$ cat config.mk
export PLATFORM = ihp-sg13g2
export DESIGN_NAME = mem_port_arbiter
export DESIGN_NICKNAME = d
export VERILOG_FILES = /design/src/rtl/mem_port_arbiter.sv
export SDC_FILE = /design/constraint.sdc
export NUM_CORES = 1
export LEC_CHECK = 0
export ABC_AREA = 1
export BUFFER_PORTS_ARGS = -buffer_cell sg13g2_buf_2
export CAP_MARGIN = 20
export CORE_UTILIZATION = 32
export DETAILED_ROUTE_END_ITERATION = 10
export PLACE_DENSITY = 0.92
export SYNTH_ARGS = -nofsm -noshare
export SYNTH_HDL_FRONTEND = slang
export SYNTH_SLANG_ARGS = --single-unit
$ cat constraint.sdc
create_clock -name clk -period 1.2 [get_ports clk]
set_input_delay 0 -clock clk [delete_from_list [all_inputs] [get_ports clk]]
set_output_delay 0 -clock clk [all_outputs]
set_load 0.05 [all_outputs]
$ cat src/rtl/mem_port_arbiter.sv
// mem_port_arbiter: shares one single-port memory between the fetch and load/store ports with a watchdog.
// Define ARB_ROUND_ROBIN_EN for round-robin tie breaking; default build uses fixed LS priority.
module mem_port_arbiter #(
    parameter int TIMEOUT = 16,
    parameter int CNT_W   = 5
) (
    input  logic        clk,
    input  logic        rst,
    input  logic        if_req_i,
    input  logic [31:0] if_addr_i,
    output logic [31:0] if_data_o,
    output logic        if_ack_o,
    input  logic        ls_rd_en_i,
    input  logic        ls_wr_en_i,
    input  logic [31:0] ls_addr_i,
    input  logic [31:0] ls_data_i,
    output logic [31:0] ls_data_o,
    output logic        ls_ack_o,
    output logic        mem_rd_en_o,
    output logic        mem_wr_en_o,
    output logic [31:0] mem_addr_o,
    output logic [31:0] mem_data_o,
    input  logic [31:0] mem_data_i,
    input  logic        mem_ack_i,
    output logic        busy_o,
    output logic        err_o
);
    typedef enum logic [1:0] {IDLE, GNT_IF, GNT_LS, RECOVER} state_t;
    state_t state, state_nxt;
    logic last_gnt;
    logic [CNT_W-1:0] wd_cnt;
    logic ls_req, pick_ls, gnt, abort;
    assign ls_req = ls_rd_en_i | ls_wr_en_i;
`ifdef ARB_ROUND_ROBIN_EN
    // last_gnt=1 means LS was granted last, so IF wins the next tie
    assign pick_ls = ls_req & (~if_req_i | ~last_gnt);
`else
    assign pick_ls = ls_req | (last_gnt & 1'b0);
`endif
    assign gnt   = (state == GNT_IF) || (state == GNT_LS);
    assign abort = gnt && (TIMEOUT != 0) && (wd_cnt == CNT_W'(TIMEOUT - 1)) && !mem_ack_i;
    always_ff @(posedge clk) begin
        if (rst) begin
            state    <= IDLE;
            last_gnt <= 1'b0;
            wd_cnt   <= '0;
        end else begin
            state <= state_nxt;
            if (state == IDLE && state_nxt != IDLE) begin
                last_gnt <= (state_nxt == GNT_LS);
                wd_cnt   <= '0;
            end else if (gnt && !mem_ack_i) begin
                wd_cnt <= wd_cnt + 1'b1;
            end
        end
    end
    always_comb begin
        state_nxt   = IDLE;
        if_data_o   = '0;
        if_ack_o    = 1'b0;
        ls_data_o   = '0;
        ls_ack_o    = 1'b0;
        mem_rd_en_o = 1'b0;
        mem_wr_en_o = 1'b0;
        mem_addr_o  = '0;
        mem_data_o  = '0;
        busy_o      = gnt;
        err_o       = abort;
        case (state)
            IDLE:    state_nxt = pick_ls ? GNT_LS : (if_req_i ? GNT_IF : IDLE);
            GNT_IF,
            GNT_LS:  state_nxt = (mem_ack_i || abort) ? RECOVER : state;
            default: state_nxt = IDLE;
        endcase
        if (state == GNT_IF) begin
            mem_rd_en_o = !abort;
            mem_addr_o  = if_addr_i;
            if_ack_o    = mem_ack_i | abort;
            if_data_o   = abort ? '0 : mem_data_i;
        end
        if (state == GNT_LS) begin
            mem_rd_en_o = ls_rd_en_i & !abort;
            mem_wr_en_o = ls_wr_en_i & !abort;
            mem_addr_o  = ls_addr_i;
            mem_data_o  = ls_data_i;
            ls_ack_o    = mem_ack_i | abort;
            ls_data_o   = abort ? '0 : mem_data_i;
        end
    end
endmodule

# Word-level counts from Yosys, hierarchy flattened
# Cells that the tools add are included.
[word_totals] input_bits=134 register_bits=7 mem_bits_ro=0 mem_bits_rw=0 n_memories=0 wordCells=37 out_inout_bits=134 latchBits=0
[op_classes] reduce_logical=12 shift=0 n_lt_le_gt_ge=0 add_sub_neg=1 mul=0 n_mux=15 div=0 n_bitwise=4 n_eq_ne=3
[op_table] op="2-to-1 mux 32 bit" count=6
[op_table] op="2-to-1 mux 1 bit" count=6
[op_table] op="adder 5 x 1 -> 5 bit (second input constant)" count=1
[op_table] op="== test 5 x 4 -> 1 bit (second input constant)" count=1
[op_table] op="logical AND 1 bit" count=4
[op_table] op="2-to-1 mux 2 bit" count=2
[op_table] op="one-hot mux 2 bit (2 select lines)" count=1
[op_table] op="OR reduction 2 bit" count=2
[op_table] op="bitwise AND 1 bit" count=2
[op_table] op="== test 2 x 1 -> 1 bit (second input constant)" count=1
[op_table] op="== test 2 bit (second input constant)" count=1
[op_table] op="logical NOT 1 bit" count=2
[op_table] op="logical NOT 2 bit" count=1
[op_table] op="logical OR 1 bit" count=2
[op_table] op="OR 1 bit" count=2
[op_table] op="nonzero test 2 bit" count=1

# Depth between registers and ports, before layout
# Gate-level depths: netlist (run 1).
[depth] ltp_word=10 depth_mapped=10 ltp_nobuf=10

# Worst setup path before layout (run 1)
# OpenSTA, ideal clock, no wires.
[synth_timing] path_kind="register to output" startpoint="reg state[1]" endpoint="out if_data_o[23]" path_stages_with_launch=8 required_ps=1200 n_path_buf=1 arrival_ps=1283 setup_slack_ps=-83 cell_sequence="dfrbpq_1 inv_1 nand2_1 a21oi_2 nand2_2 inv_1 buf_1 nor3_1"
[synth_between] elab_chain_len=6 elab_cells_between_ends=7 classes_between="eq/ne: 2; mux: 2; reduce/logical: 3"
[synth_rtl] element="start: declaration" line_no="29" source="state_t state, state_nxt;"
[synth_rtl] element="start signal: assignment" line_no="48" source="state <= state_nxt;"
[synth_rtl] element="== test 2 x 1 -> 1 bit / == test 2 bit (equally long branches)" line_no="40" source="assign gnt = (state == GNT_IF) || (state == GNT_LS);"
[synth_rtl] element="logical OR 1 bit *" line_no="40"
[synth_rtl] element="logical AND 1 bit * (2 in series)" line_no="41" source="assign abort = gnt && (TIMEOUT != 0) && (wd_cnt == CNT_W'(TIMEOUT - 1)) && !mem_ack_i;"
[synth_rtl] element="net err_o" line_no="26" source="output logic err_o"
[synth_rtl] element="2-to-1 mux 32 bit *" line_no="79" source="if_data_o = abort ? '0 : mem_data_i;"
[synth_rtl] element="2-to-1 mux 32 bit *" line_no="75" source="if (state == GNT_IF) begin"
[synth_rtl] element="end: declaration" line_no="11" source="output logic [31:0] if_data_o,"
# Mark *: on every way through the listed nets, which the timed path passes. The rest lies on a longest branch.

# Worst setup path in the final report (run 1)
[layout_timing] startpoint="reg state[0]" endpoint="out if_data_o[5]"
[layout_between] elab_chain_len=6 elab_cells_between_ends=7 classes_between="eq/ne: 2; mux: 2; reduce/logical: 3"
[layout_rtl] element="== test 2 x 1 -> 1 bit / == test 2 bit (equally long branches)" line_no="40, 75"
[layout_rtl] element="logical OR 1 bit" line_no="40"
[layout_rtl] element="logical AND 1 bit (2 in series)" line_no="41"
[layout_rtl] element="2-to-1 mux 32 bit" line_no="79"
[layout_rtl] element="2-to-1 mux 32 bit *" line_no="75"
# Every way passes the cells marked *; elsewhere a longest branch is shown, timed or not.

==> impl_metrics.py, run 1 <==
metrics = {
    "outcome": {
        "status": "finished, violations left",
        "failed_checks": "negative setup slack",
    },
    "placed_design": {
        "portBuffers": 267,
        "gp_congestion": 0.6292,
        "placed_cell_area_mm2": 0.005354,
        "place_hpwl_um": 13350,
        "post-place-ws_ns": 0.07648,
    },
    "cells_and_area": {
        "layout_common_cells": "buf_2, inv_1, buf_4",
        "fin_nets": 747,
        "layout-drive-gt1-share_pct": 55.39,
        "fin_area_mm2": 0.006303,
        "num_antenna_cells": 0,
        "syn_to_final_growth_pct": 133.9,
        "fillers": 329,
        "final_common_cell": "buf_2",
    },
    "floorplanning": {
        "dieArea_mm2": 0.01607,
        "tap_cells": 0,
        "die_x_um": 126.8,
        "core_mm2": 0.007929,
        "start_util_pct": 33.98,
        "rows": 23,
        "io_pins": 268,
        "die_h_um": 126.8,
    },
    "global_route": {
        "grt_max_degree": 9,
        "grt_pass1_vias": 2752,
        "antenna_found_initial": 0,
        "grt_overflow": 0,
        "grt_pass1_wl_um": 21010,
        "grt_use_total_pct": 11.94,
    },
    "power": {
        "peakVddDrop_mv": 5.998,
        "swShare_pct": 51.57,
        "p_switching_w": 0.001008,
        "power_density_mw_per_mm2": 310.2,
        "power_frac_clock_pct": 7.7,
        "p_int_w": 0.0009466,
        "leakage_nw": 175.2,
        "combPwrFrac_pct": 75.2,
        "p_seq_share_pct": 17.1,
    },
    "timing": {
        "finClkSkew_ns": 0.001888,
        "max_slew_margin_pct": 92.05,
        "fin_crit_sh_pct": 100.5,
        "period_needed_ns": 1.206,
        "fmax_ghz": 0.8295,
        "finalHoldViolCount": 0,
        "worst-slew-pin-transition_ns": 0.1994,
        "drv_slew": 0,
        "setup-violations-final": 2,
        "drv_fanout": 0,
        "setup_ws_ns": -0.005526,
        "timing.hold.ws_ns": 0.1698,
    },
    "synth": {
        "synth.area.top_cells": "nor3_1, inv_1, dfrbpq_1, nor2b_1, o21ai_1",
        "syn_area_per_cell_um2": 8.834,
        "ys_warn_count": 1,
        "yosysUniqueCellTypes": 19,
        "yosysTopAreaCellShare_pct": 23.57,
        "netlist_area_mm2": 0.002694,
        "syn_inst": 305,
        "yosys.area.top_type": "nor3_1",
        "seq_area_frac_synth_pct": 12.73,
        "synth_seq_cells": 7,
    },
    "setup_path": {
        "crit_chain": "inv_2 -> nand2_2 -> a21oi_2 -> nand2_2 -> inv_4 -> buf_16 -> buf_8 -> nor3_1 -> buf_4",
        "cp_data_arrival_time_ns": 1.21,
        "endpoint_kind": "output pin",
        "crit_fanout": 8,
        "critPathSlowestCell": "dfrbpq_2",
        "worstPathRequired_ns": 1.20,
        "cpMostUsedCell": "nand2_2",
        "max_stage_delay_ns": 0.20,
        "criticalPathCategory": "flop to output pin",
        "cp-start-kind": "flop",
    },
    "drt": {
        "drc": 0,
        "drt-initial-drc-count": 309,
        "vias": 3240,
        "via_per_inst": 5.294,
        "ant_nets": 0,
        "wl_per_cell_um": 29.06,
        "first_pass_iters": 5,
        "routed_wl_um": 17780,
    },
    "clocking": {
        "htree_levels": 1,
        "cts_root_buffer": "buf_4",
        "tritoncts": "done",
        "path_clk_slew_ns": 0.04,
        "cts_buffers": 3,
        "cts.sinks": 7,
        "insertion_delay_ns": 0.16,
        "clk_path_buf_depth": 2,
    },
    "worst_hold_path": {
        "worstHoldPathType": "input pin to flop",
    },
    "flow_run": {
        "maxCapViolations": 0,
    },
}
==> metal layers <==
metal	GRT usage [%]	wire length [µm]	vias to the layer above
Metal1	-	-	1548
Metal2	29.95	8364	1476
Metal3	19.10	8087	212
Metal4	0	1301	4
Metal5	0	30	-
==> worst max-delay path: cells and delay by family, from the launching register on <==
family / cells / cell delay [ns]
buffers and inverters: 5 / 0.47
AND/OR/NAND/NOR: 3 / 0.29
flip-flops: 1 / 0.20
AO/OA/AOI/OAI: 1 / 0.09
==> flip-flops by register name, indices dropped and copies added, names as in the netlist <==
register / count
state: 2
wd_cnt: 5
==> power by group through the flow <==
| stage | clock (W) | combinational [W] | sequential (W) |
|---|---|---|---|
| 3_5_place_dp | 0 | 0.00127 | 0.000334 |
| 4_1_cts | 0.000155 | 0.00131 | 0.000331 |
| 2_1_floorplan | 0 | 0.000796 | 0.000333 |
| 3_3_place_gp | 0 | 0.00124 | 0.000333 |
| 6_report | 0.000151 | 0.00147 | 0.000334 |
| 5_1_grt | 0.000164 | 0.00153 | 0.000334 |
==> cells in the mapped netlist, drive strengths merged <==
master and instances:
a21oi 6, and2 1, and3 1, buf 24
dfrbpq 7, inv 75, nand2 42, nand2b 1
nand3 1, nor2 5, nor2b 34, nor3 70
o21ai 33, tiehi 1, xnor2 4
==> worst paths after layout <==
check	from	end	slack, ns	depth (start not counted)
worst max-delay path	state[0]	if_data_o[5]	-0.006	9
worst min-delay path	ls_wr_en_i	state[0]	0.17	4
worst max register to register	state[0]	wd_cnt[0]	0.10	10
worst min register to register	wd_cnt[2]	wd_cnt[2]	0.34	2
==> final cells by class <==
class	count	area (µm²)	area share (%)
clock inverters	1	5.443	0.08636
tie cells	7	50.80	0.8060
flip-flops and latches	7	346.6	5.498
repair buffers	321	3491	55.38
clock buffers	3	43.55	0.6908
inverters	75	417.3	6.621
multi-input cells	198	1949	30.92
==> kinds of logic (layout without fill, tap and decap cells) <==
family,count (synthesis),in the layout,share of synthesized area [%]
xor gates and xnor gates,4,4,2.155
other,1,7,0.2694
DFF,7,7,12.73
AOI/OAI and AO/OA,39,39,13.33
buffers and inverters,99,400,21.95
and+or+nand+nor,155,155,49.56
==> metrics by stage <==
stage,cells,power (W),util (%),setup TNS (ns)
floorplan,311,0.001129,-,-0.6661
global placement,597,0.001578,67.53,0
detailed placement,597,0.001603,67.53,0
CTS,603,0.001799,70.64,-0.007482
global route,612,0.002030,79.50,-0.6000
finish,612,0.001955,79.50,-0.008709
==> what timing repair did <==
item,in CTS,in global routing
endpoints found under the setup margin,80,105
pin swaps,1,4
hold buffers,1,0
setup buffers,1,10
endpoints found under the hold margin,2,0
gates resized for setup,39,109
No activity file was read; power rests on OpenSTA's default activity.
==> run 2: changes to the inputs <==
- SKIP_LAST_GASP: default -> 1
- TNS_END_PERCENT: default -> 20
==> impl_metrics.py, run 2 (same netlist as run 1, synthesis figures left out) <==
metrics = {
    "clocking": {
        "tritoncts": "done",
        "cts_root_buffer": "buf_4",
        "insertion_delay_ns": 0.16,
        "path_clk_slew_ns": 0.04,
        "htree_levels": 1,
        "cts_buffers": 3,
        "clk_path_buf_depth": 2,
        "cts.sinks": 7,
    },
    "cells_and_area": {
        "syn_to_final_growth_pct": 129.2,
        "post-route-util_pct": 77.87,
        "fin_nets": 745,
        "reg.largest.list": "wd_cnt: 5 flops, state: 2 flops",
        "fillers": 335,
        "layout_common_cells": "buf_2, inv_1, buf_4",
        "final_common_cell": "buf_2",
        "multi_input_area_mm2": 0.001927,
        "regMostFlops": "wd_cnt",
        "layout-drive-gt1-share_pct": 54.59,
        "num_antenna_cells": 0,
        "seqCellArea_um2": 344.7,
        "largest_reg_flops": 5,
    },
    "timing": {
        "fin_crit_sh_pct": 102.1,
        "period_needed_ns": 1.225,
        "max_slew_margin_pct": 91.84,
        "timing.hold.ws_ns": 0.1680,
        "rsz0062_at_grt": "true",
        "finClkSkew_ns": 0.002243,
        "drv_slew": 0,
        "finalHoldViolCount": 0,
        "setup_ws_ns": -0.02490,
        "fmax_ghz": 0.8164,
        "drv_fanout": 0,
        "worst-slew-pin-transition_ns": 0.2046,
        "setup-violations-final": 5,
    },
    "global_route": {
        "antenna_found_initial": 0,
        "grt_max_degree": 9,
        "grt_overflow": 0,
        "grt_pass1_wl_um": 21000,
        "grt_use_total_pct": 11.93,
        "grt_pass1_vias": 2759,
    },
    "drt": {
        "drc": 0,
        "ant_nets": 0,
        "first_pass_iters": 5,
        "wl_per_cell_um": 28.65,
        "drt-initial-drc-count": 299,
        "via_per_inst": 5.274,
        "vias": 3217,
        "routed_wl_um": 17480,
    },
    "setup_path": {
        "crit_chain": "inv_1 -> nand2_2 -> buf_4 -> buf_2 -> buf_4 -> nor3_1 -> buf_2",
        "path_buf_inv": 5,
        "endpoint_kind": "output pin",
        "max_stage_delay_ns": 0.21,
        "cp-start-kind": "flop",
        "cp_data_arrival_time_ns": 1.22,
        "worstPathRequired_ns": 1.20,
        "criticalPathCategory": "flop to output pin",
        "crit_fanout": 8,
        "cp_top_family": "buffers and inverters",
        "critPathSlowestCell": "dfrbpq_1",
    },
    "power": {
        "peakVddDrop_mv": 5.227,
        "leakage_nw": 179.4,
        "power_density_mw_per_mm2": 313.4,
        "power_w": 0.001935,
    },
    "outcome": {
        "failed_checks": "negative setup slack",
        "status": "finished, violations left",
    },
    "floorplanning": {
        "dieArea_mm2": 0.01607,
        "die_x_um": 126.8,
        "rows": 23,
        "die_h_um": 126.8,
        "io_pins": 268,
        "core_mm2": 0.007929,
        "start_util_pct": 33.98,
        "tap_cells": 0,
    },
    "placed_design": {
        "place_hpwl_um": 13350,
        "gp_congestion": 0.6292,
        "portBuffers": 267,
        "post-place-ws_ns": 0.07648,
    },
    "worst_hold_path": {
        "worstHoldPathType": "input pin to flop",
    },
    "flow_run": {
        "maxCapViolations": 0,
    },
}
==> run 2: changes by cell type in the layout (fill, tap and decap cells not counted), sizes merged <==
cell  before  now
buf      323  321
==> run 2: through the flow <==
stage               instance area (µm²)   TNS, ns  instances
floorplan                          2738   -0.6661        311
global placement                   5354         0        597
detailed placement                 5354         0        597
CTS                                5563   -0.2758        603
global route                       6174    -2.112        610
finish                             6174  -0.07976        610
==> run 2: timing repair <==
| action | 4_1_cts | 5_1_grt |
|---|---|---|
| pin swaps | 1 | 4 |
| setup endpoints to repair | 80 | 101 |
| setup buffers | 1 | 7 |
| endpoints found under the hold margin | 2 | 0 |
| hold buffers | 1 | 0 |
| gates resized for setup | 30 | 102 |
==> run 2: worst register-to-register path: cells and delay by family, from the launching register on <==
family                    cells  stage delay, ns
AOI/OAI and AO/OA             1            0.11
xor gates and xnor gates      1            0.08
and+or+nand+nor               4            0.36
DFF                           1            0.19
buffers and inverters         3            0.25
==> run 2: final cells by class <==
cell class | count | area share, %
inverters | 75 | 6.729
multi-input cells | 198 | 31.21
repair buffers | 319 | 54.86
tie cells | 7 | 0.8228
clock buffers | 3 | 0.7053
clock inverters | 1 | 0.08816
flip-flops and latches | 7 | 5.583
==> run 2: path summary, 6_finish.rpt <==
kind                            startpoint           end  slack [ns]  depth (start not counted)
worst max-delay path              state[1]  if_data_o[7]       -0.02                          7
worst min-delay path            ls_wr_en_i      state[0]        0.17                          4
worst max register to register    state[0]     wd_cnt[2]        0.07                          9
worst min register to register   wd_cnt[2]     wd_cnt[2]        0.34                          2
==> run 2: metal layers <==
layer   vias to the layer above  wire length [µm]  track usage (%)
Metal5                        -                30                0
Metal1                     1541                 -                -
Metal2                     1471              8083            29.83
Metal3                      200              7953            19.14
Metal4                        5              1410                0
==> run 2: where the power goes <==
part / total, W / internal, W / switching, W
registers: 0.000333 / 0.000327 / 0.00000565
logic: 0.00145 / 0.000511 / 0.000938
clock network: 0.000153 / 0.0000938 / 0.0000591
total: 0.00194 / 0.000932 / 0.00100
==> run 3: changes to the inputs <==
- CORE_MARGIN: default -> 20
- CORE_UTILIZATION: 32 -> 33
- CTS_BUF_LIST: default -> sg13g2_buf_4 sg13g2_buf_8
- CTS_CLUSTER_DIAMETER: default -> 30
- PLACE_DENSITY: 0.92 -> 0.95
==> impl_metrics.py, run 3 (same netlist as run 1, synthesis figures left out) <==
metrics = {
    "worst_hold_path": {
        "worstHoldPathType": "input pin to flop",
        "holdPathStages": 2,
        "worstHoldStart": "rst",
    },
    "clocking": {
        "tritoncts": "done",
        "path_clk_slew_ns": 0.04,
        "htree_levels": 1,
        "cts_buffers": 3,
        "clk_path_buf_depth": 2,
        "insertion_delay_ns": 0.16,
        "cts_root_buffer": "buf_4",
        "cts.sinks": 7,
    },
    "flow_run": {
        "maxCapViolations": 0,
    },
    "global_route": {
        "grt_overflow": 0,
        "grt_pass1_wl_um": 21870,
        "grt_max_degree": 9,
        "antenna_found_initial": 0,
        "grt_use_total_pct": 11.79,
        "grt_pass1_vias": 2749,
    },
    "floorplanning": {
        "die_x_um": 130.4,
        "die_h_um": 130.4,
        "core_mm2": 0.007804,
        "start_util_pct": 34.53,
        "dieArea_mm2": 0.01699,
        "tap_cells": 0,
        "io_pins": 268,
        "rows": 23,
    },
    "placed_design": {
        "post-place-ws_ns": 0.09345,
        "gp_congestion": 0.6888,
        "numPlacedInstances": 595,
        "portBuffers": 267,
        "placed_cell_area_mm2": 0.005316,
        "place_hpwl_um": 13850,
    },
    "setup_path": {
        "criticalPathCategory": "flop to output pin",
        "cp_data_arrival_time_ns": 1.24,
        "worstPathRequired_ns": 1.20,
        "critPathSlowestCell": "dfrbpq_1",
        "cp-start-kind": "flop",
        "crit_fanout": 8,
        "crit_start": "state[0]",
        "endpoint_kind": "output pin",
        "r2r-start": "state[0]",
        "ff2ff_path_depth": 10,
        "max_stage_delay_ns": 0.19,
        "crit_chain": "inv_1 -> nand2_2 -> buf_4 -> buf_2 -> buf_2 -> nor3_1 -> buf_4",
    },
    "timing": {
        "max_slew_margin_pct": 92.62,
        "drv_slew": 0,
        "setup-violations-final": 12,
        "timing.hold.ws_ns": 0.01012,
        "period_needed_ns": 1.243,
        "rsz0062_at_grt": "true",
        "drv_fanout": 0,
        "fmax_ghz": 0.8046,
        "fin_crit_sh_pct": 103.6,
        "finalHoldViolCount": 0,
        "setup_ws_ns": -0.04289,
        "worst-slew-pin-transition_ns": 0.1850,
        "finClkSkew_ns": 0.003166,
    },
    "cells_and_area": {
        "fin_area_mm2": 0.005779,
        "layout_common_cells": "buf_2, inv_1, nor3_1",
        "reg.largest.list": "wd_cnt: 5 flops, state: 2 flops",
        "fillers": 362,
        "fin_nets": 735,
        "regMostFlops": "wd_cnt",
        "syn_to_final_growth_pct": 114.5,
        "largest_reg_flops": 5,
        "layout-drive-gt1-share_pct": 52.17,
        "fin_cells": 600,
        "final_common_cell": "buf_2",
        "num_antenna_cells": 0,
    },
    "drt": {
        "routed_wl_um": 17380,
        "vias": 3196,
        "drc": 0,
        "wl_per_cell_um": 28.97,
        "via_per_inst": 5.327,
        "ant_nets": 0,
        "drt-initial-drc-count": 219,
        "first_pass_iters": 5,
    },
    "power": {
        "leakage_nw": 187.2,
        "power_w": 0.001859,
        "power_density_mw_per_mm2": 321.6,
        "peakVddDrop_mv": 4.998,
    },
    "outcome": {
        "status": "finished, violations left",
        "failed_checks": "negative setup slack",
    },
}
run 3: cell type report:
cell class | instances | area (µm²) | area share, %
Multi-Input combinational cell | 198 | 1854 | 32.09
Clock inverter | 1 | 5.443 | 0.09419
Sequential cell | 7 | 342.9 | 5.934
Tie cell | 7 | 50.80 | 0.8791
Clock buffer | 3 | 43.55 | 0.7535
Inverter | 75 | 415.5 | 7.190
Timing Repair Buffer | 309 | 3066 | 53.06
run 3: per-layer routing:
metal	global-route usage (%)	vias to the layer above	wire [µm]	part of all wire [%]
Metal1	-	1523	-	-
Metal2	28.33	1480	8089	47
Metal3	19.73	190	8207	47
Metal4	0.1929	3	1073	6.2
Metal5	0	-	11	0.063
run 3: critical path: cells and delay by family, from the launching register on:
kind / cells / cell delay, ns
buffers and inverters: 5 / 0.62
flip-flops: 1 / 0.19
AND/OR/NAND/NOR: 2 / 0.27
run 3: where the power goes:
part / total, W / switching, W / internal (W)
logic: 0.00138 / 0.000921 / 0.000457
clock network: 0.000150 / 0.0000564 / 0.0000937
registers: 0.000331 / 0.00000486 / 0.000326
total: 0.00186 / 0.000982 / 0.000877
run 3: metrics by stage:
step | utilization (%) | TNS, ns
after floorplan | - | -0.6661
after global placement | 68.12 | 0
after detailed placement | 68.12 | 0
after CTS | 69.66 | -0.2300
after global routing | 74.05 | -2.198
final | 74.05 | -0.2148
run 3: worst paths after layout:
| check | slack (ns) | to |
|---|---|---|
| max reg2reg | 0.08 | wd_cnt[3] |
| min | 0.01 | state[0] |
| max | -0.04 | ls_data_o[10] |
| min reg2reg | 0.35 | wd_cnt[2] |
run 3: repair_timing:
| action | CTS | global route |
|---|---|---|
| pin swaps | 0 | 4 |
| resized for setup | 19 | 62 |
| hold buffers | 0 | 0 |
| setup buffers | 0 | 1 |
| setup endpoints to repair | 79 | 95 |
| gates cloned | 0 | 0 |
